--- src/rtl/hrm_pkg.sv ---
// Shared definitions for the HRM instruction fetch/sequencer: opcode and
// branch-condition encodings, the sequencer state enum and PC controls.
package hrm_pkg;

    localparam int PC_W_DEF = 8;

    // Opcode that stops sequencing until reset.
    localparam logic [3:0] OP_HALT = 4'hF;

    // Branch condition field, IR[1:0].
    localparam logic [1:0] COND_ALWAYS = 2'b00;
    localparam logic [1:0] COND_ZERO   = 2'b01;
    localparam logic [1:0] COND_NEG    = 2'b10;
    localparam logic [1:0] COND_NEVER  = 2'b11;

    typedef enum logic [2:0] {
        ST_FETCH   = 3'd0,
        ST_DECODE  = 3'd1,
        ST_OPWAIT  = 3'd2,
        ST_OPLOAD  = 3'd3,
        ST_EXECUTE = 3'd4,
        ST_HALT    = 3'd5
    } state_t;

    // What the PC register does on the next clock edge.
    typedef enum logic [1:0] {
        PC_HOLD = 2'd0,
        PC_INC  = 2'd1,
        PC_LOAD = 2'd2
    } pc_op_t;

    // Evaluate a branch condition against the accumulator flags.
    function automatic logic cond_true(input logic [1:0] cond,
                                       input logic       zero,
                                       input logic       neg);
        logic result;
        case (cond)
            COND_ALWAYS: result = 1'b1;
            COND_ZERO:   result = zero;
            COND_NEG:    result = neg;
            COND_NEVER:  result = 1'b0;
            default:     result = 1'b0;
        endcase
        return result;
    endfunction

endpackage

--- src/rtl/hrm_fetch_seq_if.sv ---
// Bundle of the program-memory bus and control-unit handshake seen by the
// fetch sequencer. The sequencer is the master; memory, control unit and
// datapath together form the slave side.
interface hrm_fetch_seq_if #(
    parameter int PC_W = 8
);
    logic [PC_W-1:0] pm_addr;
    logic [7:0]      pm_data;
    logic [3:0]      opcode;
    logic [1:0]      cond;
    logic [7:0]      operand;
    logic            branch;
    logic            ijump;
    logic            rIn;
    logic            wO;
    logic            alu_zero;
    logic            alu_neg;
    logic            in_valid;
    logic            out_ready;
    logic            exec;
    logic            halted;

    modport master (
        output pm_addr, opcode, cond, operand, exec, halted,
        input  pm_data, branch, ijump, rIn, wO,
               alu_zero, alu_neg, in_valid, out_ready
    );

    modport slave (
        input  pm_addr, opcode, cond, operand, exec, halted,
        output pm_data, branch, ijump, rIn, wO,
               alu_zero, alu_neg, in_valid, out_ready
    );
endinterface

--- src/rtl/hrm_pc.sv ---
// Program counter: hold, increment (wrapping modulo 2^PC_W) or load.
module hrm_pc
    import hrm_pkg::*;
#(
    parameter int PC_W = PC_W_DEF
) (
    input  logic            clk,
    input  logic            rst_n,
    input  pc_op_t          op,
    input  logic [PC_W-1:0] load_val,
    output logic [PC_W-1:0] pc
);

    logic [PC_W-1:0] pc_reg;

    // PC update; the natural overflow of the adder gives the wraparound.
    always_ff @(posedge clk or negedge rst_n) begin
        if (!rst_n) begin
            pc_reg <= '0;
        end else begin
            case (op)
                PC_INC:  pc_reg <= pc_reg + PC_W'(1);
                PC_LOAD: pc_reg <= load_val;
                default: pc_reg <= pc_reg;
            endcase
        end
    end

    assign pc = pc_reg;

endmodule

--- src/rtl/hrm_fetch_seq.sv ---
// HRM instruction fetch/sequencer. Walks FETCH -> DECODE -> [OPWAIT ->
// OPLOAD] -> EXECUTE, holding IR and operand for the control unit, stalling
// on inbox/outbox handshakes and resolving jumps at the end of EXECUTE.
// exec is registered from the EXECUTE exit, so its one-cycle pulse lands in
// the following FETCH cycle; IR and operand are untouched until the next
// DECODE, so the control unit's strobes still describe the retiring
// instruction while datapath writes are enabled.
module hrm_fetch_seq
    import hrm_pkg::*;
#(
    parameter int         PC_W         = PC_W_DEF,
    parameter logic [15:0] OPERAND_MASK = 16'hFFFF,
    parameter logic [3:0]  HALT_OPCODE  = OP_HALT
) (
    input logic            clk,
    input logic            rst_n,
    hrm_fetch_seq_if.master bus
);

    state_t          state_reg;
    logic [3:0]      opc_reg;
    logic [1:0]      cond_reg;
    logic [7:0]      operand_reg;
    logic            exec_reg;
    logic            halted_reg;

    logic [PC_W-1:0] pc;
    pc_op_t          pc_op;
    logic            stall;
    logic            take_jump;
    logic [3:0]      fetched_opc;

    assign fetched_opc = bus.pm_data[7:4];

    // An instruction waits in EXECUTE while its I/O partner is not ready.
    assign stall = (bus.rIn && !bus.in_valid) || (bus.wO && !bus.out_ready);

    // ijump wins over branch; the flags are those present before this
    // instruction's own write, since that write happens under exec later.
    assign take_jump = bus.ijump ||
                       (bus.branch && cond_true(cond_reg, bus.alu_zero, bus.alu_neg));

    // PC control: step past each byte consumed, load the operand on a jump.
    always_comb begin
        pc_op = PC_HOLD;
        case (state_reg)
            ST_DECODE:  pc_op = PC_INC;
            ST_OPLOAD:  pc_op = PC_INC;
            ST_EXECUTE: if (!stall && take_jump) pc_op = PC_LOAD;
            default:    pc_op = PC_HOLD;
        endcase
    end

    hrm_pc #(
        .PC_W(PC_W)
    ) u_pc (
        .clk      (clk),
        .rst_n    (rst_n),
        .op       (pc_op),
        .load_val (PC_W'(operand_reg)),
        .pc       (pc)
    );

    // Sequencer FSM with instruction/operand registers and registered strobes.
    always_ff @(posedge clk or negedge rst_n) begin
        if (!rst_n) begin
            state_reg   <= ST_FETCH;
            opc_reg     <= '0;
            cond_reg    <= '0;
            operand_reg <= '0;
            exec_reg    <= 1'b0;
            halted_reg  <= 1'b0;
        end else begin
            exec_reg <= 1'b0;
            case (state_reg)
                ST_FETCH: begin
                    state_reg <= ST_DECODE;
                end
                ST_DECODE: begin
                    opc_reg  <= fetched_opc;
                    cond_reg <= bus.pm_data[1:0];
                    if (fetched_opc == HALT_OPCODE) begin
                        state_reg  <= ST_HALT;
                        halted_reg <= 1'b1;
                    end else if (OPERAND_MASK[fetched_opc]) begin
                        state_reg <= ST_OPWAIT;
                    end else begin
                        state_reg <= ST_EXECUTE;
                    end
                end
                ST_OPWAIT: begin
                    state_reg <= ST_OPLOAD;
                end
                ST_OPLOAD: begin
                    operand_reg <= bus.pm_data;
                    state_reg   <= ST_EXECUTE;
                end
                ST_EXECUTE: begin
                    if (!stall) begin
                        exec_reg  <= 1'b1;
                        state_reg <= ST_FETCH;
                    end
                end
                ST_HALT: begin
                    halted_reg <= 1'b1;
                end
                default: begin
                    state_reg <= ST_FETCH;
                end
            endcase
        end
    end

    assign bus.pm_addr = pc;
    assign bus.opcode  = opc_reg;
    assign bus.cond    = cond_reg;
    assign bus.operand = operand_reg;
    assign bus.exec    = exec_reg;
    assign bus.halted  = halted_reg;

endmodule

--- src/flat_wrapper.sv ---
// flat-port wrapper written by rule: the top's interface ports become plain ports
module hrm_fetch_seq_flat import hrm_pkg::*;
#(
    parameter int         PC_W         = PC_W_DEF,
    parameter logic [15:0] OPERAND_MASK = 16'hFFFF,
    parameter logic [3:0]  HALT_OPCODE  = OP_HALT
)
  (clk, rst_n, bus_pm_addr, bus_opcode, bus_cond, bus_operand, bus_exec, bus_halted, bus_pm_data, bus_branch, bus_ijump, bus_rIn, bus_wO, bus_alu_zero, bus_alu_neg, bus_in_valid, bus_out_ready);
  hrm_fetch_seq_if #(.PC_W(PC_W)) bus_i ();
  input logic clk;
  input logic rst_n;
  output wire logic [$bits(bus_i.pm_addr)-1:0] bus_pm_addr;
  output wire logic [$bits(bus_i.opcode)-1:0] bus_opcode;
  output wire logic [$bits(bus_i.cond)-1:0] bus_cond;
  output wire logic [$bits(bus_i.operand)-1:0] bus_operand;
  output wire logic [$bits(bus_i.exec)-1:0] bus_exec;
  output wire logic [$bits(bus_i.halted)-1:0] bus_halted;
  input wire logic [$bits(bus_i.pm_data)-1:0] bus_pm_data;
  input wire logic [$bits(bus_i.branch)-1:0] bus_branch;
  input wire logic [$bits(bus_i.ijump)-1:0] bus_ijump;
  input wire logic [$bits(bus_i.rIn)-1:0] bus_rIn;
  input wire logic [$bits(bus_i.wO)-1:0] bus_wO;
  input wire logic [$bits(bus_i.alu_zero)-1:0] bus_alu_zero;
  input wire logic [$bits(bus_i.alu_neg)-1:0] bus_alu_neg;
  input wire logic [$bits(bus_i.in_valid)-1:0] bus_in_valid;
  input wire logic [$bits(bus_i.out_ready)-1:0] bus_out_ready;
  assign bus_pm_addr = bus_i.pm_addr;
  assign bus_opcode = bus_i.opcode;
  assign bus_cond = bus_i.cond;
  assign bus_operand = bus_i.operand;
  assign bus_exec = bus_i.exec;
  assign bus_halted = bus_i.halted;
  assign bus_i.pm_data = bus_pm_data;
  assign bus_i.branch = bus_branch;
  assign bus_i.ijump = bus_ijump;
  assign bus_i.rIn = bus_rIn;
  assign bus_i.wO = bus_wO;
  assign bus_i.alu_zero = bus_alu_zero;
  assign bus_i.alu_neg = bus_alu_neg;
  assign bus_i.in_valid = bus_in_valid;
  assign bus_i.out_ready = bus_out_ready;
  hrm_fetch_seq #(.PC_W(PC_W), .OPERAND_MASK(OPERAND_MASK), .HALT_OPCODE(HALT_OPCODE)) u_core (.clk(clk), .rst_n(rst_n), .bus(bus_i));
endmodule
--- config.mk ---
export PLATFORM = asap7
export DESIGN_NAME = hrm_fetch_seq_flat
export DESIGN_NICKNAME = d
export VERILOG_FILES = /design/src/rtl/hrm_pkg.sv /design/src/rtl/hrm_fetch_seq_if.sv /design/src/rtl/hrm_pc.sv /design/src/rtl/hrm_fetch_seq.sv /design/src/flat_wrapper.sv
export SDC_FILE = /design/constraint.sdc
export NUM_CORES = 1
export LEC_CHECK = 0
export BUFFER_PORTS_ARGS = -buffer_cell BUFx2_ASAP7_75t_R
export CORE_AREA = 1.2 1.2 9.8 10
export CORNER = WC
export CTS_BUF_LIST = BUFx2_ASAP7_75t_R
export CTS_CLUSTER_DIAMETER = 8
export DETAILED_ROUTE_END_ITERATION = 10
export DIE_AREA = 0 0 11 11.2
export PLACE_DENSITY_LB_ADDON = 0.1
export SETUP_SLACK_MARGIN = 15.0
export SLEW_MARGIN = 40
export SYNTH_ARGS = -nofsm -noshare
export SYNTH_HDL_FRONTEND = slang
export SYNTH_SLANG_ARGS = --single-unit
--- constraint.sdc ---
# times in ps, capacitances in fF
create_clock -name clk -period 820 [get_ports clk]
set_clock_uncertainty 15 [all_clocks]
set_input_delay 205 -clock clk [delete_from_list [all_inputs] [get_ports clk]]
set_output_delay 205 -clock clk [all_outputs]
set_load 5 [all_outputs]
--- asap7_excerpts/config.mk ---
# Some lines of asap7/config.mk
# A value set with ?= is a default, which the design's own settings replace.
export DONT_USE_CELLS          = *x1p*_ASAP7* *xp*_ASAP7*
export DONT_USE_CELLS          += SDF* ICG*
export IO_PLACER_H             ?= M4
export IO_PLACER_V             ?= M5
export PLACE_DENSITY ?= 0.60
export MIN_ROUTING_LAYER       ?= M2
export MIN_CLK_ROUTING_LAYER   ?= M4
export MAX_ROUTING_LAYER       ?= M7
--- asap7_excerpts/tech.lef ---
# Some lines of asap7/lef/asap7_tech_1x_201209.lef
LAYER M2
  TYPE ROUTING ;
  DIRECTION HORIZONTAL ;
  WIDTH 0.018 ;
  PITCH 0.045 0.036 ;
END M2
LAYER M3
  TYPE ROUTING ;
  DIRECTION VERTICAL ;
  PITCH 0.036 ;
  WIDTH 0.018 ;
END M3
LAYER M4
  TYPE ROUTING ;
  DIRECTION HORIZONTAL ;
  PITCH 0.048 ;
  WIDTH 0.024 ;
END M4
LAYER M5
  TYPE ROUTING ;
  DIRECTION VERTICAL ;
  PITCH 0.048 ;
  WIDTH 0.024 ;
END M5
LAYER M6
  TYPE ROUTING ;
  DIRECTION HORIZONTAL ;
  PITCH 0.064 ;
  WIDTH 0.032 ;
END M6
LAYER M7
  TYPE ROUTING ;
  DIRECTION VERTICAL ;
  PITCH 0.064 ;
  WIDTH 0.032 ;
  TYPE ROUTING ;
  DIRECTION VERTICAL ;
END M7
# Some lines of asap7/lef/asap7sc7p5t_28_R_1x_220121a.lef
SITE asap7sc7p5t
  CLASS CORE ;
  SIZE 0.054 BY 0.270 ;
END asap7sc7p5t
--- asap7_excerpts/setRC.tcl ---
# Some lines of asap7/setRC.tcl
# Resistance in kohm and capacitance in fF, per um of wire. Final timing uses extracted values instead.
set_layer_rc -layer M2 -resistance 4.62311E-02 -capacitance 1.84542E-01
set_layer_rc -layer M3 -resistance 3.63251E-02 -capacitance 1.53955E-01
set_layer_rc -layer M4 -resistance 2.03083E-02 -capacitance 1.89434E-01
set_layer_rc -layer M5 -resistance 1.93005E-02 -capacitance 1.71593E-01
set_layer_rc -layer M6 -resistance 1.18619E-02 -capacitance 1.76146E-01
set_layer_rc -layer M7 -resistance 1.25311E-02 -capacitance 1.47030E-01
set_wire_rc -signal -resistance 3.23151E-02 -capacitance 1.73323E-01
set_wire_rc -clock -resistance 5.13971E-02 -capacitance 1.44549E-01
--- asap7_excerpts/cells.lib ---
/* Parts of the Liberty data used for synthesis and timing (excerpt, values as in the source). It
   holds, for a selection of cell families, the type with the most total area after synthesis (run
   1). It also covers part of the worst setup path after layout (run 1). Delay tables are given for
   some arcs of that path. The other tables are samples, cut to their first index points. Units and
   nominal conditions, the same in each file, are given once. Other cells, attributes and tables are
   omitted. */
/* asap7/lib/NLDM/asap7sc7p5t_AO_RVT_SS_nldm_211120.lib.gz */
library (asap7sc7p5t_AO_RVT_SS_nldm_211120) {
  delay_model : table_lookup;
  capacitive_load_unit (1,ff);
  leakage_power_unit : "1pW";
  time_unit : "1ps";
  voltage_unit : "1V";
  nom_temperature : 100;
  nom_voltage : 0.63;
  operating_conditions (PVT_0P63V_100C) {
    process : 1;
    temperature : 100;
    voltage : 0.63;
  }
  cell (AO21x1_ASAP7_75t_R) {
    area : 0.08748;
    leakage_power () {
      value : 1595.57;
    }
    pin (Y) {
      direction : output;
      function : "(A1 * A2) + (B)";
    }
    pin (A1) {
      direction : input;
      capacitance : 0.514506;
    }
    pin (A2) {
      direction : input;
      capacitance : 0.528252;
    }
    pin (B) {
      direction : input;
      capacitance : 0.529141;
    }
  }
}
/* asap7/lib/NLDM/asap7sc7p5t_INVBUF_RVT_SS_nldm_220122.lib.gz */
library (asap7sc7p5t_INVBUF_RVT_SS_nldm_211120) {
  lu_table_template (delay_template_7x7_x1) {
    variable_1 : input_net_transition;
    variable_2 : total_output_net_capacitance;
  }
  cell (BUFx2_ASAP7_75t_R) {
    area : 0.0729;
    pin (Y) {
      direction : output;
      function : "A";
      timing () {
        related_pin : "A";
        timing_sense : positive_unate;
        timing_type : combinational;
        cell_rise (delay_template_7x7_x1) {
          index_1 ("5, 10, 20, 40, 80, 160, 320");
          index_2 ("1.44, 2.88, 5.76, 11.52, 23.04, 46.08, 92.16");
          values ( \
            "24.4071, 29.7048, 39.3654, 58.0474, 95.0163, 168.819, 316.285", \
            "26.3042, 31.6256, 41.1868, 59.9505, 96.839, 170.67, 318.201", \
            "29.897, 35.1704, 44.8399, 63.53, 100.531, 174.337, 321.807", \
            "36.702, 41.9959, 51.6744, 70.2806, 107.291, 181.112, 328.579", \
            "46.8935, 52.3365, 62.1418, 80.8792, 117.768, 191.583, 339.081", \
            "60.9308, 66.7068, 76.5867, 95.437, 132.318, 205.994, 353.48", \
            "79.8397, 86.3696, 96.8407, 115.442, 152.355, 226.391, 373.977" \
          );
        }
      }
    }
    pin (A) {
      direction : input;
      capacitance : 0.5065;
    }
  }
}
/* asap7/lib/NLDM/asap7sc7p5t_SEQ_RVT_SS_nldm_220123.lib */
library (asap7sc7p5t_SEQ_RVT_SS_nldm_220123) {
  lu_table_template (delay_template_7x7) {
    variable_1 : input_net_transition;
    variable_2 : total_output_net_capacitance;
  }
  power_lut_template (passive_power_template_7x1) {
    variable_1 : input_transition_time;
  }
  cell (DFFASRHQNx1_ASAP7_75t_R) {
    area : 0.37908;
    leakage_power () {
      value : 4004.39;
    }
    pin (QN) {
      direction : output;
      function : "IQN";
      timing () {
        related_pin : "CLK";
        timing_sense : non_unate;
        timing_type : rising_edge;
        cell_fall (delay_template_7x7) {
          index_1 ("5, 10, 20, 40, 80, 160, 320");
          index_2 ("0.72, 1.44, 2.88, 5.76, 11.52, 23.04, 46.08");
          values ( \
            "80.3453, 89.6984, 103.894, 124.444, 157.11, 215.258, 327.35", \
            "82.1774, 91.5516, 105.75, 126.286, 158.988, 217.08, 329.112", \
            "85.879, 95.2297, 109.433, 129.978, 162.66, 220.817, 332.963", \
            "92.7843, 102.134, 116.347, 136.878, 169.595, 227.733, 339.94", \
            "103.8, 113.186, 127.4, 147.952, 180.674, 238.76, 350.848", \
            "119.48, 128.851, 143.06, 163.615, 196.357, 254.443, 366.515", \
            "141.763, 151.05, 165.217, 185.76, 218.484, 276.574, 388.898" \
          );
        }
      }
    }
    pin (CLK) {
      direction : input;
      capacitance : 0.433982;
      internal_power () {
        when : "(!D * !RESETN * !SETN * !QN)";
        rise_power (passive_power_template_7x1) {
          index_1 ("5, 10, 20");
          values ( \
            "0.212268, 0.210696, 0.208206" \
          );
        }
      }
    }
    pin (D) {
      direction : input;
      capacitance : 0.527811;
    }
    pin (RESETN) {
      direction : input;
      capacitance : 0.704025;
    }
    pin (SETN) {
      direction : input;
      capacitance : 1.02641;
    }
    ff (IQN,IQNN) {
      clear : "!SETN";
      clocked_on : "CLK";
      next_state : "!D";
      preset : "!RESETN";
    }
  }
}
/* asap7/lib/NLDM/asap7sc7p5t_SIMPLE_RVT_SS_nldm_211120.lib.gz */
library (asap7sc7p5t_SIMPLE_RVT_SS_nldm_211120) {
  power_lut_template (power_template_7x7_x1) {
    variable_1 : input_transition_time;
    variable_2 : total_output_net_capacitance;
  }
  cell (AND3x1_ASAP7_75t_R) {
    area : 0.08748;
    leakage_power () {
      value : 1507.8;
    }
    pin (Y) {
      direction : output;
      function : "(A * B * C)";
      internal_power () {
        related_pin : "C";
        rise_power (power_template_7x7_x1) {
          index_1 ("5, 10");
          index_2 ("0.72, 1.44, 2.88");
          values ( \
            "0.080771, 0.0837725, 0.0868587", \
            "0.0788434, 0.0817782, 0.0848613" \
          );
        }
      }
    }
    pin (A) {
      direction : input;
      capacitance : 0.548668;
    }
    pin (B) {
      direction : input;
      capacitance : 0.511133;
    }
    pin (C) {
      direction : input;
      capacitance : 0.510343;
    }
  }
}
; Word level (Yosys, flattened, before mapping)
; Memory sizes are Yosys's and may differ from the RTL's.
; Index checks and enable logic that the tools add are counted.
[classes]
add_sub_neg = 1
n_lt_le_gt_ge = 1
eq_ne = 13
n_mux = 13
n_bitwise = 1
n_reduce_logical = 16
[op_table]
columns = op, count
row1 = 3-bit one-hot mux with 6 select lines, 1
row2 = 8-bit one-hot mux with 2 select lines, 1
row3 = 3-bit 2-to-1 mux, 3
row4 = "8-bit by 1-bit adder with 8-bit output, second input constant", 1
row5 = "2-bit == test, second input constant", 3
row6 = "3-bit by 2-bit == test with 1-bit output, second input constant", 2
row7 = "3-bit == test, second input constant", 2
row8 = "4-bit by 5-bit less-than comparator with 1-bit output, second input constant", 1
row9 = "2-bit by 1-bit == test with 1-bit output, second input constant", 2
row10 = "4-bit == test, second input constant", 1
row11 = 1-bit logical AND, 4
row12 = 1-bit 2-to-1 mux, 4
row13 = 1-bit one-hot mux with 4 select lines, 1
row14 = 2-bit one-hot mux with 2 select lines, 1
row15 = 2-bit AND reduction, 2
row16 = 2-bit nonzero test, 2
row17 = "3-bit by 1-bit == test with 1-bit output, second input constant", 1
row18 = 1-bit logical NOT, 3
row19 = 3-bit logical NOT, 1
row20 = 2-bit logical NOT, 1
row21 = 1-bit logical OR, 2
row22 = 2-bit 2-to-1 mux, 1
row23 = "2-bit by 1-bit inequality test with 1-bit output, second input constant", 1
row24 = "2-bit inequality test, second input constant", 1
row25 = other kinds (3), 3
[totals]
regBits = 27
rom_bits = 16
output_inout_bits = 24
wordCells = 53
mem_count = 1
[memory_table]
columns = memory, depth, word_bits, read_ports, rd_clocked_by_memory_dff, wr, line
row1 = (no name shown), 16, 1, 1, 0, 0, hrm_fetch_seq.sv:85  ; end else if (OPERAND_MASK[fetched_opc]) begin

; Logic depth before layout (Yosys ltp)
; Gate-level depths: netlist (run 1).
[logic_depth]
word_depth = 9
depth_mapped = 6

; Cells and area by module
; A second synthesis (run 1) with hierarchy kept.
[unflattened]
hier_cells = 158
area_unflattened_um2 = 21.812
[by_module_without_submodules]
columns = mod, instances, cells_per_inst, area_each_um2, seq_area_each_um2
row1 = hrm_fetch_seq, 1, 96, 13.705, 7.203
row2 = hrm_pc, 1, 62, 8.106, 3.033

; Least setup slack after synthesis (run 1)
; No wires, ideal clock.
[synth_timing]
path_kind = in2reg
startpoint = input port bus_branch
endpoint = register u_core.u_pc.pc_reg[1], in the netlist u_core.u_pc.pc[1]
arrival_ps = 433.8
t_required_ps = 794.4
setup_slack_ps = 360.6
cell_stages = 5
n_path_buf = 1
path_cell_list = OA211x2 -> NOR3x1 -> NOR3x1 -> OA211x2 -> BUFx6f
[synth_between]
elab_chain_len = 7
word_cells_on_any_way = 9
[synth_rtl]
columns = item, line
row1 = from (decl), flat_wrapper.sv:19  ; input wire logic [$bits(bus_i.branch)-1:0] bus_branch;
row2 = 1-bit logical AND (*), hrm_fetch_seq.sv:41  ; (bus.branch && cond_true(cond_reg, bus.alu_zero, bus.alu_neg));
row3 = 1-bit logical OR (*), hrm_fetch_seq.sv:40  ; assign take_jump = bus.ijump ||
row4 = 1-bit logical AND (*), hrm_fetch_seq.sv:49  ; ST_EXECUTE: if (!stall && take_jump) pc_op = PC_LOAD;
row5 = 2-bit 2-to-1 mux (*), hrm_fetch_seq.sv:49
row6 = 2-bit one-hot mux with 2 select lines (*), hrm_fetch_seq.sv:46  ; case (state_reg)
row7 = 2-bit == test / 2-bit by 1-bit == test with 1-bit output (equally long branches), hrm_pc.sv:21  ; case (op)
row8 = 8-bit one-hot mux with 2 select lines / 2-bit nonzero test (equally long branches), -
row9 = to (signal assigned), hrm_pc.sv:22  ; PC_INC: pc_reg <= pc_reg + PC_W'(1);
row10 = to (signal assigned), hrm_pc.sv:23  ; PC_LOAD: pc_reg <= load_val;
row11 = to (signal assigned), hrm_pc.sv:24  ; default: pc_reg <= pc_reg;
row12 = to (decl), hrm_pc.sv:14  ; logic [PC_W-1:0] pc_reg;
; Mark *: on every way between the ends. The rest lies on a longest branch, timed or not.
; A chain may end at the register's enable or synchronous reset.

; Final worst setup path (run 1)
[layout_timing]
startpoint = register u_core.u_pc.pc_reg[2], in the netlist u_core.u_pc.pc[2]
endpoint = output port bus_pm_addr[2]
[layout_rtl]
columns = item, line
row1 = to (decl), flat_wrapper.sv:12  ; output wire logic [$bits(bus_i.pm_addr)-1:0] bus_pm_addr;
; No word-level cell between the ends.

; The excerpt's cells in the synthesized netlist (run 1)
[synth_cell_usage]
columns = cell_type, count, area_um2
row1 = DFFASRHQNx1, 27, 10.235
row2 = AND3x1, 18, 1.575
row3 = AO21x1, 16, 1.400
row4 = BUFx2, 6, 0.437
row5 = other types (23), 85, 7.582
row6 = all cells, 152, 21.228

; Cell delays on the worst setup path of the routed design (run 1)
; With extracted wires. A load is pins plus wire; the timer also models wire resistance, so a delay can differ from the table's value at that load.
[layout_path_start]
path_kind = reg2out
launch_clock_arrival_ps = 77.4
[layout_path_arcs]
columns = cell_type, arc, edge_in_out, wire_delay_in_ps, in_slew_ps, output_load_fF, cell_delay_ps, out_arrival_ps
row1 = DFFASRHQNx1, CLK to QN, rise to fall, 0.0, 73.2, 4.38, 136.0, 213.4
row2 = INVx1, A to Y, fall to rise, 0.5, 77.5, 3.23, 51.5, 265.4
row3 = BUFx2, A to Y, rise to rise, 0.3, 64.2, 5.15, 55.6, 321.3
[layout_capture]
arrival_ps = 321.9
t_required_ps = 600.0
setup_slack_ps = 278.1

==> results.json, run 1 <==
{
  "status": "finished clean",
  "pwr-share-seq": 0.357,
  "setup_viol": 0,
  "slew_viol_final": 0,
  "ctsHoldBuffers": 0,
  "fmax_ghz": 1.846,
  "antenna_cells": 0,
  "hold_start": "u_core.bus.opcode[2]$_DFFE_PN0P_",
  "worstPathArrival_ps": 322,
  "num_rows": 32,
  "r2r-start": "u_core.state_reg[2]$_DFFE_PN0P_",
  "grt_use_m2": 0.1071,
  "fin_setup_tns_ps": 0,
  "leakage_nw": 227.7,
  "required_ps": 600,
  "max_stage_delay_ps": 136,
  "grt.total_usage": 0.04974,
  "cts_tree": "built",
  "ir_worst_vdd_mv": 1.141,
  "rsz0062_at_grt": "false",
  "cts_buffer_depth": 2,
  "start_kind": "register",
  "grt_pass1_wl_um": 788,
  "dp_slack_ps": 327.2,
  "grt_pass1_vias": 1631,
  "path_cells": "INVx1 -> BUFx2",
  "multi_input_area_um2": 8.835,
  "power.switching_mw": 0.08227,
  "r2r-end": "u_core.u_pc.pc[5]$_DFFE_PN0P_",
  "postCtsResizedCells": 0,
  "worstSetupPathType": "reg -> out",
  "firstDrtPassIters": 4,
  "async_flop_share": 1.000,
  "die_x_um": 11,
  "worstPathBufferInverterCount": 2,
  "switching_share": 0.4641,
  "cts_setup_buffers": 0,
  "place_hpwl_um": 383.7,
  "period_share": 0.6608,
  "tightest_slew_ps": 158.3,
  "min_path_type": "reg -> reg",
  "clk_latency_ps": 77,
  "crit_start": "u_core.u_pc.pc[2]$_DFFE_PN0P_",
  "synth.most_common_cell": "INVx1",
  "wire_per_inst_um": 1.782,
  "clock-sinks": 27,
  "postPlaceCellArea_um2": 26.70,
  "crit_path_top_delay_cell": "DFFASRHQNx1",
  "worst-r2r-setup-slack_ps": 357,
  "area_growth_pct": 27.13,
  "syn_avg_cell_area_um2": 0.1397,
  "regArea_um2": 10.24,
  "nNetsFinal": 235,
  "place_congestion": 0.5565,
  "fin_area_um2": 26.99,
  "cts_buffers": 3,
  "start_util": 0.2880,
  "htreeDepth": 1,
  "vias": 1662,
  "grt_max_degree": 18,
  "cts.clk_slew.worst_paths_ps": 73,
  "timing.final.ws_setup_ps": 278.1,
  "slew_headroom": 0.5055,
  "grt-ovfl-total": 0,
  "endpoint": "bus_pm_addr[2]",
  "cp_num_cells": 2,
  "synth-main-ff-cell": "DFFASRHQNx1",
  "worst_setup_path_end_kind": "output pin",
  "drc": 0,
  "io_buffers": 41,
  "crit_fanout": 6,
  "yosysTopAreaCell": "DFFASRHQNx1",
  "die_area_um2": 123.2,
  "ant_nets": 0,
  "synth_common_cells": "INVx1 (28), DFFASRHQNx1 (27), AND3x1 (18)",
  "grt_use_m3": 0.1000,
  "cp_top_family": "flip-flops",
  "top_usage_layer": "M2",
  "synth_top_area_share": 0.4821,
  "drt_iter0_markers": 37,
  "die_h_um": 11.20,
  "yosysSeqAreaShare": 0.4821,
  "min_period_ps": 541.9,
  "p_clk_frac": 0.074,
  "ys_ff_latch": 27,
  "p_comb_frac": 0.569,
  "drive_gt1_frac": 0.2778,
  "nFillCells": 430,
  "ys.warnings.count": 1,
  "reg2reg_depth": 4,
  "wirelength_um": 499,
  "synth.distinct_cells": 27,
  "netlist_top_cells_area": "DFFASRHQNx1 (48%), AND3x1 (7.4%), AO21x1 (6.6%)",
  "synth_area_um2": 21.23,
  "viasPerCell": 5.936,
  "power-per-cell-area_nw_per_um2": 6569,
  "hold_viol_final": 0,
  "internal_power_mw": 0.09479,
  "syn-instance-count": 152,
  "clock-root-buffer": "BUFx2",
  "maxCapViolations": 0,
  "io_pins": 42,
  "globalRoutem4Util": 0.01680,
  "coreArea_um2": 73.72
}
-- per-stage QoR --
step                      instances  power (mW)  utilization  hold slack, ps
after floorplan                 178      0.1476            -           113.1
after detailed placement        276      0.1664       0.3621           88.17
after global routing            280      0.1855       0.3661           85.41
after global placement          274      0.1662       0.3582           87.77
final                           280      0.1773       0.3661           85.93
after CTS                       280      0.1790       0.3661           86.10
-- kinds of logic after synthesis --
logic type	share of synthesized area
AND/OR/NAND/NOR	0.2184
buffers and inverters	0.09959
AO/OA/AOI/OAI	0.1820
flip-flops	0.4821
XOR/XNOR	0.01580
other	0.002060
-- power by group through the flow --
stage / sequential [mW] / combinational, mW / clock, mW
floorplan: 0.0586 / 0.0890 / 0
global placement: 0.0645 / 0.102 / 0
detailed placement: 0.0643 / 0.102 / 0
CTS: 0.0633 / 0.102 / 0.0134
global route: 0.0645 / 0.107 / 0.0144
finish: 0.0633 / 0.101 / 0.0132
-- area by class of cell --
| class | instances | area share |
|---|---|---|
| tap | 64 | 0.06915 |
| sequential | 27 | 0.3793 |
| multi-input combinational | 86 | 0.3274 |
| inverter | 29 | 0.04808 |
| timing repair buffer | 43 | 0.1216 |
| clock buffer | 4 | 0.01080 |
| tie | 27 | 0.04376 |
-- how the worst min path moves through the flow --
stage / slack (ps) / cells past startpoint / to
2_1_floorplan: 113 / 1 / u_core.state_reg[0]$_DFFE_PN0P_
6_report: 86 / 2 / u_core.bus.opcode[2]$_DFFE_PN0P_
3_3_place_gp: 88 / 2 / u_core.bus.opcode[2]$_DFFE_PN0P_
4_1_cts: 86 / 2 / u_core.bus.opcode[2]$_DFFE_PN0P_
3_5_place_dp: 88 / 2 / u_core.bus.opcode[2]$_DFFE_PN0P_
5_1_grt: 85 / 1 / u_core.u_pc.pc[1]$_DFFE_PN0P_
-- cell usage in the layout, fill, tap and decap left out, types with 2 or more instances in the layout --
cell type / netlist / final
OA211x2: 3 / 3
AO21x1: 16 / 16
NOR3x1: 2 / 2
OR4x1: 7 / 7
TIEHIx1: 1 / 27
BUFx2: 6 / 45
DFFASRHQNx1: 27 / 27
AO221x1: 5 / 5
OR2x2: 2 / 2
AO32x1: 3 / 3
BUFx6f: 2 / 2
OR3x1: 7 / 7
OAI21x1: 3 / 3
OR5x1: 3 / 3
NAND2x1: 2 / 2
NOR2x1: 6 / 6
AND3x1: 18 / 18
INVx1: 28 / 28
OA21x2: 3 / 3
-- layer usage --
layer | vias to the layer above | routed length (um)
M1 | 624 | -
M2 | 930 | 200
M3 | 81 | 241
M4 | 27 | 35
M5 | 0 | 22
M6 | 0 | 0
M7 | - | 0
-- worst register-to-register path: stages (launching register included) --
cell         delay (ps)
DFFASRHQNx1         132
INVx1                86
NAND2x1              84
OA31x2               77
AO221x2              47
Power figures use the tool's default switching activity.
==> inputs of run 2 (changes only) <==
- ABC_AREA: default -> 1
- CORE_AREA: 1.2 1.2 9.8 10 -> 1.2 1.2 10 10.2
- DIE_AREA: 0 0 11 11.2 -> 0 0 11.2 11.4
- clock period: 820 -> 480 ps (I/O delays scaled with it)
==> run 2 against run 1 <==
Power rose by 73%. First-iteration DRC count fell by 30%. Die area rose by 3.6%. Sequential power rose by 67%. Worst hold slack got worse by 57 ps. Via count fell by 5.7%. Combinational power rose by 78%. Critical endpoint is now bus_pm_addr[5].
==> results.json, run 2 <==
{
  "clock-root-buffer": "BUFx2",
  "rsz0062_at_grt": "false",
  "place_congestion": 0.5310,
  "slew_headroom": 0.5785,
  "min_path_type": "in -> async",
  "status": "finished clean",
  "ctsHoldBuffers": 0,
  "clock-sinks": 27,
  "required_ps": 345,
  "wirelength_um": 445,
  "wl_m4_um": 39,
  "crit_fanout": 4,
  "ys_ff_latch": 27,
  "cts_tree": "built",
  "fin_setup_tns_ps": 0,
  "nNetsFinal": 255,
  "worstPathArrival_ps": 312,
  "htreeDepth": 1,
  "viasPerCell": 5.223,
  "grt.total_usage": 0.04462,
  "synth_common_cells": "INVx1 (31), DFFASRHQNx1 (27), AO21x1 (17)",
  "synth.most_common_cell": "INVx1",
  "cts.clk_slew.worst_paths_ps": 73,
  "yosysTopAreaCell": "DFFASRHQNx1",
  "coreArea_um2": 75.58,
  "vias": 1567,
  "grt_pass1_vias": 1575,
  "die_h_um": 11.40,
  "io_pins": 42,
  "synth.distinct_cells": 24,
  "cts_setup_buffers": 0,
  "power-per-cell-area_nw_per_um2": 10670,
  "antenna_cells": 0,
  "num_rows": 32,
  "leakage_nw": 250.0,
  "grt_max_degree": 18,
  "wire_per_inst_um": 1.483,
  "cts_buffers": 3,
  "layout_commonest_cell": "BUFx2",
  "regArea_um2": 10.24,
  "min_period_ps": 446.9,
  "start_util": 0.2971,
  "drc": 0,
  "route.m3.wl_um": 205,
  "syn-instance-count": 164,
  "die_area_um2": 127.7,
  "ant_nets": 0,
  "grt_pass1_wl_um": 734,
  "hold_viol_final": 0,
  "layout_common_cells": "BUFx2 (47), INVx1 (31), DFFASRHQNx1 (27), TIEHIx1 (27), AO21x1 (17)",
  "ys.warnings.count": 1,
  "m2Wirelength_um": 176,
  "synth-main-ff-cell": "DFFASRHQNx1",
  "place_hpwl_um": 378.5,
  "period_share": 0.9311,
  "netlist_top_cells_area": "DFFASRHQNx1 (46%), AO21x1 (6.6%), INVx1 (6.0%)",
  "synth_top_area_share": 0.4558,
  "dpl.cell_count": 295,
  "clk_latency_ps": 77,
  "slew_viol_final": 0,
  "grt-ovfl-total": 0,
  "die_x_um": 11.20,
  "syn_avg_cell_area_um2": 0.1369,
  "worst_setup_path_end_kind": "output pin",
  "worstSetupPathType": "reg -> out",
  "io_buffers": 41,
  "cts_buffer_depth": 2,
  "multi_input_area_um2": 10.05,
  "yosysSeqAreaShare": 0.4558,
  "nFillCells": 426,
  "firstDrtPassIters": 2,
  "setup_viol": 0,
  "postCtsResizedCells": 0,
  "drive_gt1_frac": 0.2839,
  "drt_iter0_markers": 26,
  "tightest_slew_ps": 134.9,
  "async_flop_share": 1.000,
  "maxCapViolations": 0,
  "synth_area_um2": 22.45,
  "start_kind": "register",
  "area_growth_pct": 28.25,
  "final_cells": 300,
  "ir_worst_vdd_mv": 1.871,
  "fmax_ghz": 2.238
}
[run 2: cell type report]
class / instances / share of cell area
Sequential cell: 27 / 0.3554
Multi-Input combinational cell: 96 / 0.3489
Inverter: 36 / 0.05873
Clock inverter: 1 / 0.002025
Timing Repair Buffer: 46 / 0.1215
Tap cell: 64 / 0.06481
Tie cell: 27 / 0.04101
Clock buffer: 3 / 0.007595
[run 2: logic make-up after synthesis]
kind of cell,Yosys count,synth area share
XOR/XNOR,2,0.01429
other,1,0.001948
AO/OA/AOI/OAI,37,0.1721
flip-flops,27,0.4558
AND/OR/NAND/NOR,57,0.2610
buffers and inverters,40,0.09481
[run 2: stage by stage]
step                utilization  hold WS (ps)  worst slack (ps)  cell area [um^2]  power (mW)
floorplan                     -         62.56             105.4             23.59      0.2542
global placement         0.3725         66.40             63.56             28.15      0.2906
detailed placement       0.3764         68.44             57.07             28.45      0.2906
CTS                      0.3800         3.699             27.87             28.72      0.3114
global route             0.3810         20.83             17.59             28.80      0.3236
finish                   0.3810         28.62             33.09             28.80      0.3072
[run 2: path summary, 6_finish.rpt]
kind | from | endpoint | slack, ps | depth (start not counted)
setup / recovery | u_core.u_pc.pc[5]$_DFFE_PN0P_ | bus_pm_addr[5] | 33 | 2
hold / removal | rst_n | u_core.bus.opcode[1]$_DFFE_PN0P_ | 29 | 2
setup reg to reg | u_core.state_reg[1]$_DFFE_PN0P_ | u_core.u_pc.pc[6]$_DFFE_PN0P_ | 74 | 5
hold reg to reg | u_core.bus.halted$_DFFE_PN0P_ | u_core.bus.halted$_DFFE_PN0P_ | 65 | 1
max in group asynchronous | rst_n | u_core.state_reg[1]$_DFFE_PN0P_ | 305 | 4
min in group clk | bus_pm_data[3] | u_core.bus.operand[3]$_DFFE_PN0P_ | 43 | 2
[run 2: where the power goes]
part	switching, mW	internal [mW]	leakage, nW
registers	0.0234	0.0826	61.8
logic	0.112	0.0682	185
clock network	0.0154	0.00555	3.54
[run 2: worst max-delay path, cell delays in order, from the launching register on]
cell,delay [ps]
DFFASRHQNx1,132
INVx1,48
BUFx2,54
[run 2: layer usage]
layer  global-route usage  part of all wire  up-vias
M1                      -                 -      629
M2                0.09476              0.40      847
M3                0.08560              0.46       65
M4                0.01894             0.088       26
M5                0.01929             0.052        0
M6                      0                 0        0
M7                      0                 0        -
==> inputs of run 3 (changes only) <==
- BUFFER_PORTS_ARGS: -buffer_cell BUFx2_ASAP7_75t_R -> -buffer_cell BUFx4_ASAP7_75t_R
- CORE_AREA: 1.2 1.2 10 10.2 -> 1.2 1.2 7.5 13.8
- DIE_AREA: 0 0 11.2 11.4 -> 0 0 8.7 15
==> run 3 against run 2 <==
Critical path depth unchanged. Critical path type unchanged. Via count increased by 3.0%. Register-to-register slack worse by 4 ps. First-iteration DRC count fell by 38%. Design area increased by 6.8%. Highest routed layer unchanged. Cell count rose by 9.7%. Non-clock buffer count grew 1.
==> results.json, run 3 (synthesized netlist as in run 2, its figures left out) <==
{
  "cts_tree": "built",
  "worst_setup_path_end_kind": "output pin",
  "cts_buffer_depth": 2,
  "clock-sinks": 27,
  "hold_viol_final": 0,
  "wire_per_inst_um": 1.441,
  "coreArea_um2": 77.13,
  "clk_latency_ps": 76,
  "viasPerCell": 4.906,
  "antenna_cells": 0,
  "drive_gt1_frac": 0.2869,
  "grt_pass1_vias": 1560,
  "wirelength_um": 474,
  "period_share": 0.9170,
  "clock-root-buffer": "BUFx2",
  "min_period_ps": 440.2,
  "fin_setup_tns_ps": 0,
  "leakage_nw": 284.2,
  "io_buffers": 41,
  "drc": 0,
  "layout_common_cells": "BUFx4 (41), INVx1 (31), DFFASRHQNx1 (27), TIEHIx1 (27), AO21x1 (17)",
  "cts.clk_slew.worst_paths_ps": 69,
  "rsz0062_at_grt": "false",
  "slew_headroom": 0.5813,
  "io_pins": 42,
  "slew_viol_final": 0,
  "required_ps": 345,
  "vias": 1614,
  "crit_fanout": 4,
  "place_hpwl_um": 375.9,
  "tightest_slew_ps": 134.0,
  "layout_commonest_cell": "BUFx4",
  "setup_viol": 0,
  "grt_max_degree": 28,
  "worstPathArrival_ps": 305,
  "worstSetupPathType": "reg -> out",
  "ir_worst_vdd_mv": 1.331,
  "drt_iter0_markers": 16,
  "die_h_um": 15,
  "die_x_um": 8.700,
  "place_congestion": 0.4841,
  "start_util": 0.2911,
  "nFillCells": 450,
  "die_area_um2": 130.5,
  "grt-ovfl-total": 0,
  "grt_pass1_wl_um": 780,
  "fmax_ghz": 2.272,
  "grt.total_usage": 0.04753,
  "nNetsFinal": 256,
  "start_kind": "register",
  "regArea_um2": 10.24,
  "power-per-cell-area_nw_per_um2": 10560,
  "utilization": 0.3987,
  "status": "finished clean",
  "ctsHoldBuffers": 0,
  "firstDrtPassIters": 2,
  "num_rows": 46,
  "area_growth_pct": 36.95,
  "ant_nets": 0,
  "multi_input_area_um2": 10.05,
  "min_path_type": "in -> async",
  "maxCapViolations": 0,
  "cts_buffers": 3,
  "htreeDepth": 1
}
[run 3: cell count changes in the layout (fill, tap and decap cells not counted)]
cell	before	now
BUFx4	0	41
BUFx2	47	10
BUFx6f	2	0
INVx2	3	2
[run 3: path summary, 6_finish.rpt]
path	from	to	slack, ps	cells past startpoint
setup / recovery	u_core.u_pc.pc[3]$_DFFE_PN0P_	bus_pm_addr[3]	40	2
max in group asynchronous	rst_n	u_core.bus.cond[0]$_DFFE_PN0P_	381	1
min in group clk	bus_pm_data[3]	u_core.bus.operand[3]$_DFFE_PN0P_	56	2
hold / removal	rst_n	u_core.u_pc.pc[1]$_DFFE_PN0P_	29	1
setup reg to reg	u_core.state_reg[1]$_DFFE_PN0P_	u_core.u_pc.pc[6]$_DFFE_PN0P_	70	5
hold reg to reg	u_core.bus.halted$_DFFE_PN0P_	u_core.bus.halted$_DFFE_PN0P_	67	1
[run 3: per-stage QoR]
| stage | setup WS [ps] | cell area (um^2) | total power [mW] | cells | hold WS [ps] |
|---|---|---|---|---|---|
| detailed placement | 42.18 | 30.17 | 0.3035 | 321 | 69.75 |
| finish | 39.82 | 30.75 | 0.3246 | 329 | 28.97 |
| floorplan | 105.4 | 23.59 | 0.2542 | 190 | 62.56 |
| global placement | 46.49 | 30.17 | 0.3039 | 321 | 66.93 |
| global route | 19.18 | 30.75 | 0.3410 | 329 | 22.79 |
| CTS | 22.17 | 30.46 | 0.3258 | 325 | 26.56 |
[run 3: timing repair]
action	in CTS	in global routing
setup buffers	0	4
resized for setup	0	0
setup endpoints to repair	0	3
[run 3: critical path, stage by stage, from the launching register on]
cell and delay [ps]:
DFFASRHQNx1 120, INVx1 48, BUFx4 60
[run 3: cell type report]
class,count,area share
inverters,36,0.05500
repair buffers,47,0.1503
tie cells,27,0.03841
clock buffers,4,0.009483
multi-input cells,96,0.3267
well taps,92,0.08725
flip-flops and latches,27,0.3329
[run 3: metal layers]
layer | global-route usage | vias to the layer above | part of all wire | wire (um)
M7 | 0 | - | 0 | 0
M6 | 0 | 0 | 0 | 0
M5 | 0.01734 | 0 | 0.023 | 11
M4 | 0.01800 | 15 | 0.076 | 36
M3 | 0.09095 | 64 | 0.48 | 227
M2 | 0.1062 | 904 | 0.42 | 199
M1 | - | 631 | - | -
[run 3: where the power goes]
| part | switching (mW) | internal [mW] |
|---|---|---|
| Sequential | 0.0218 | 0.0826 |
| Clock | 0.0153 | 0.00664 |
| Combinational | 0.115 | 0.0833 |
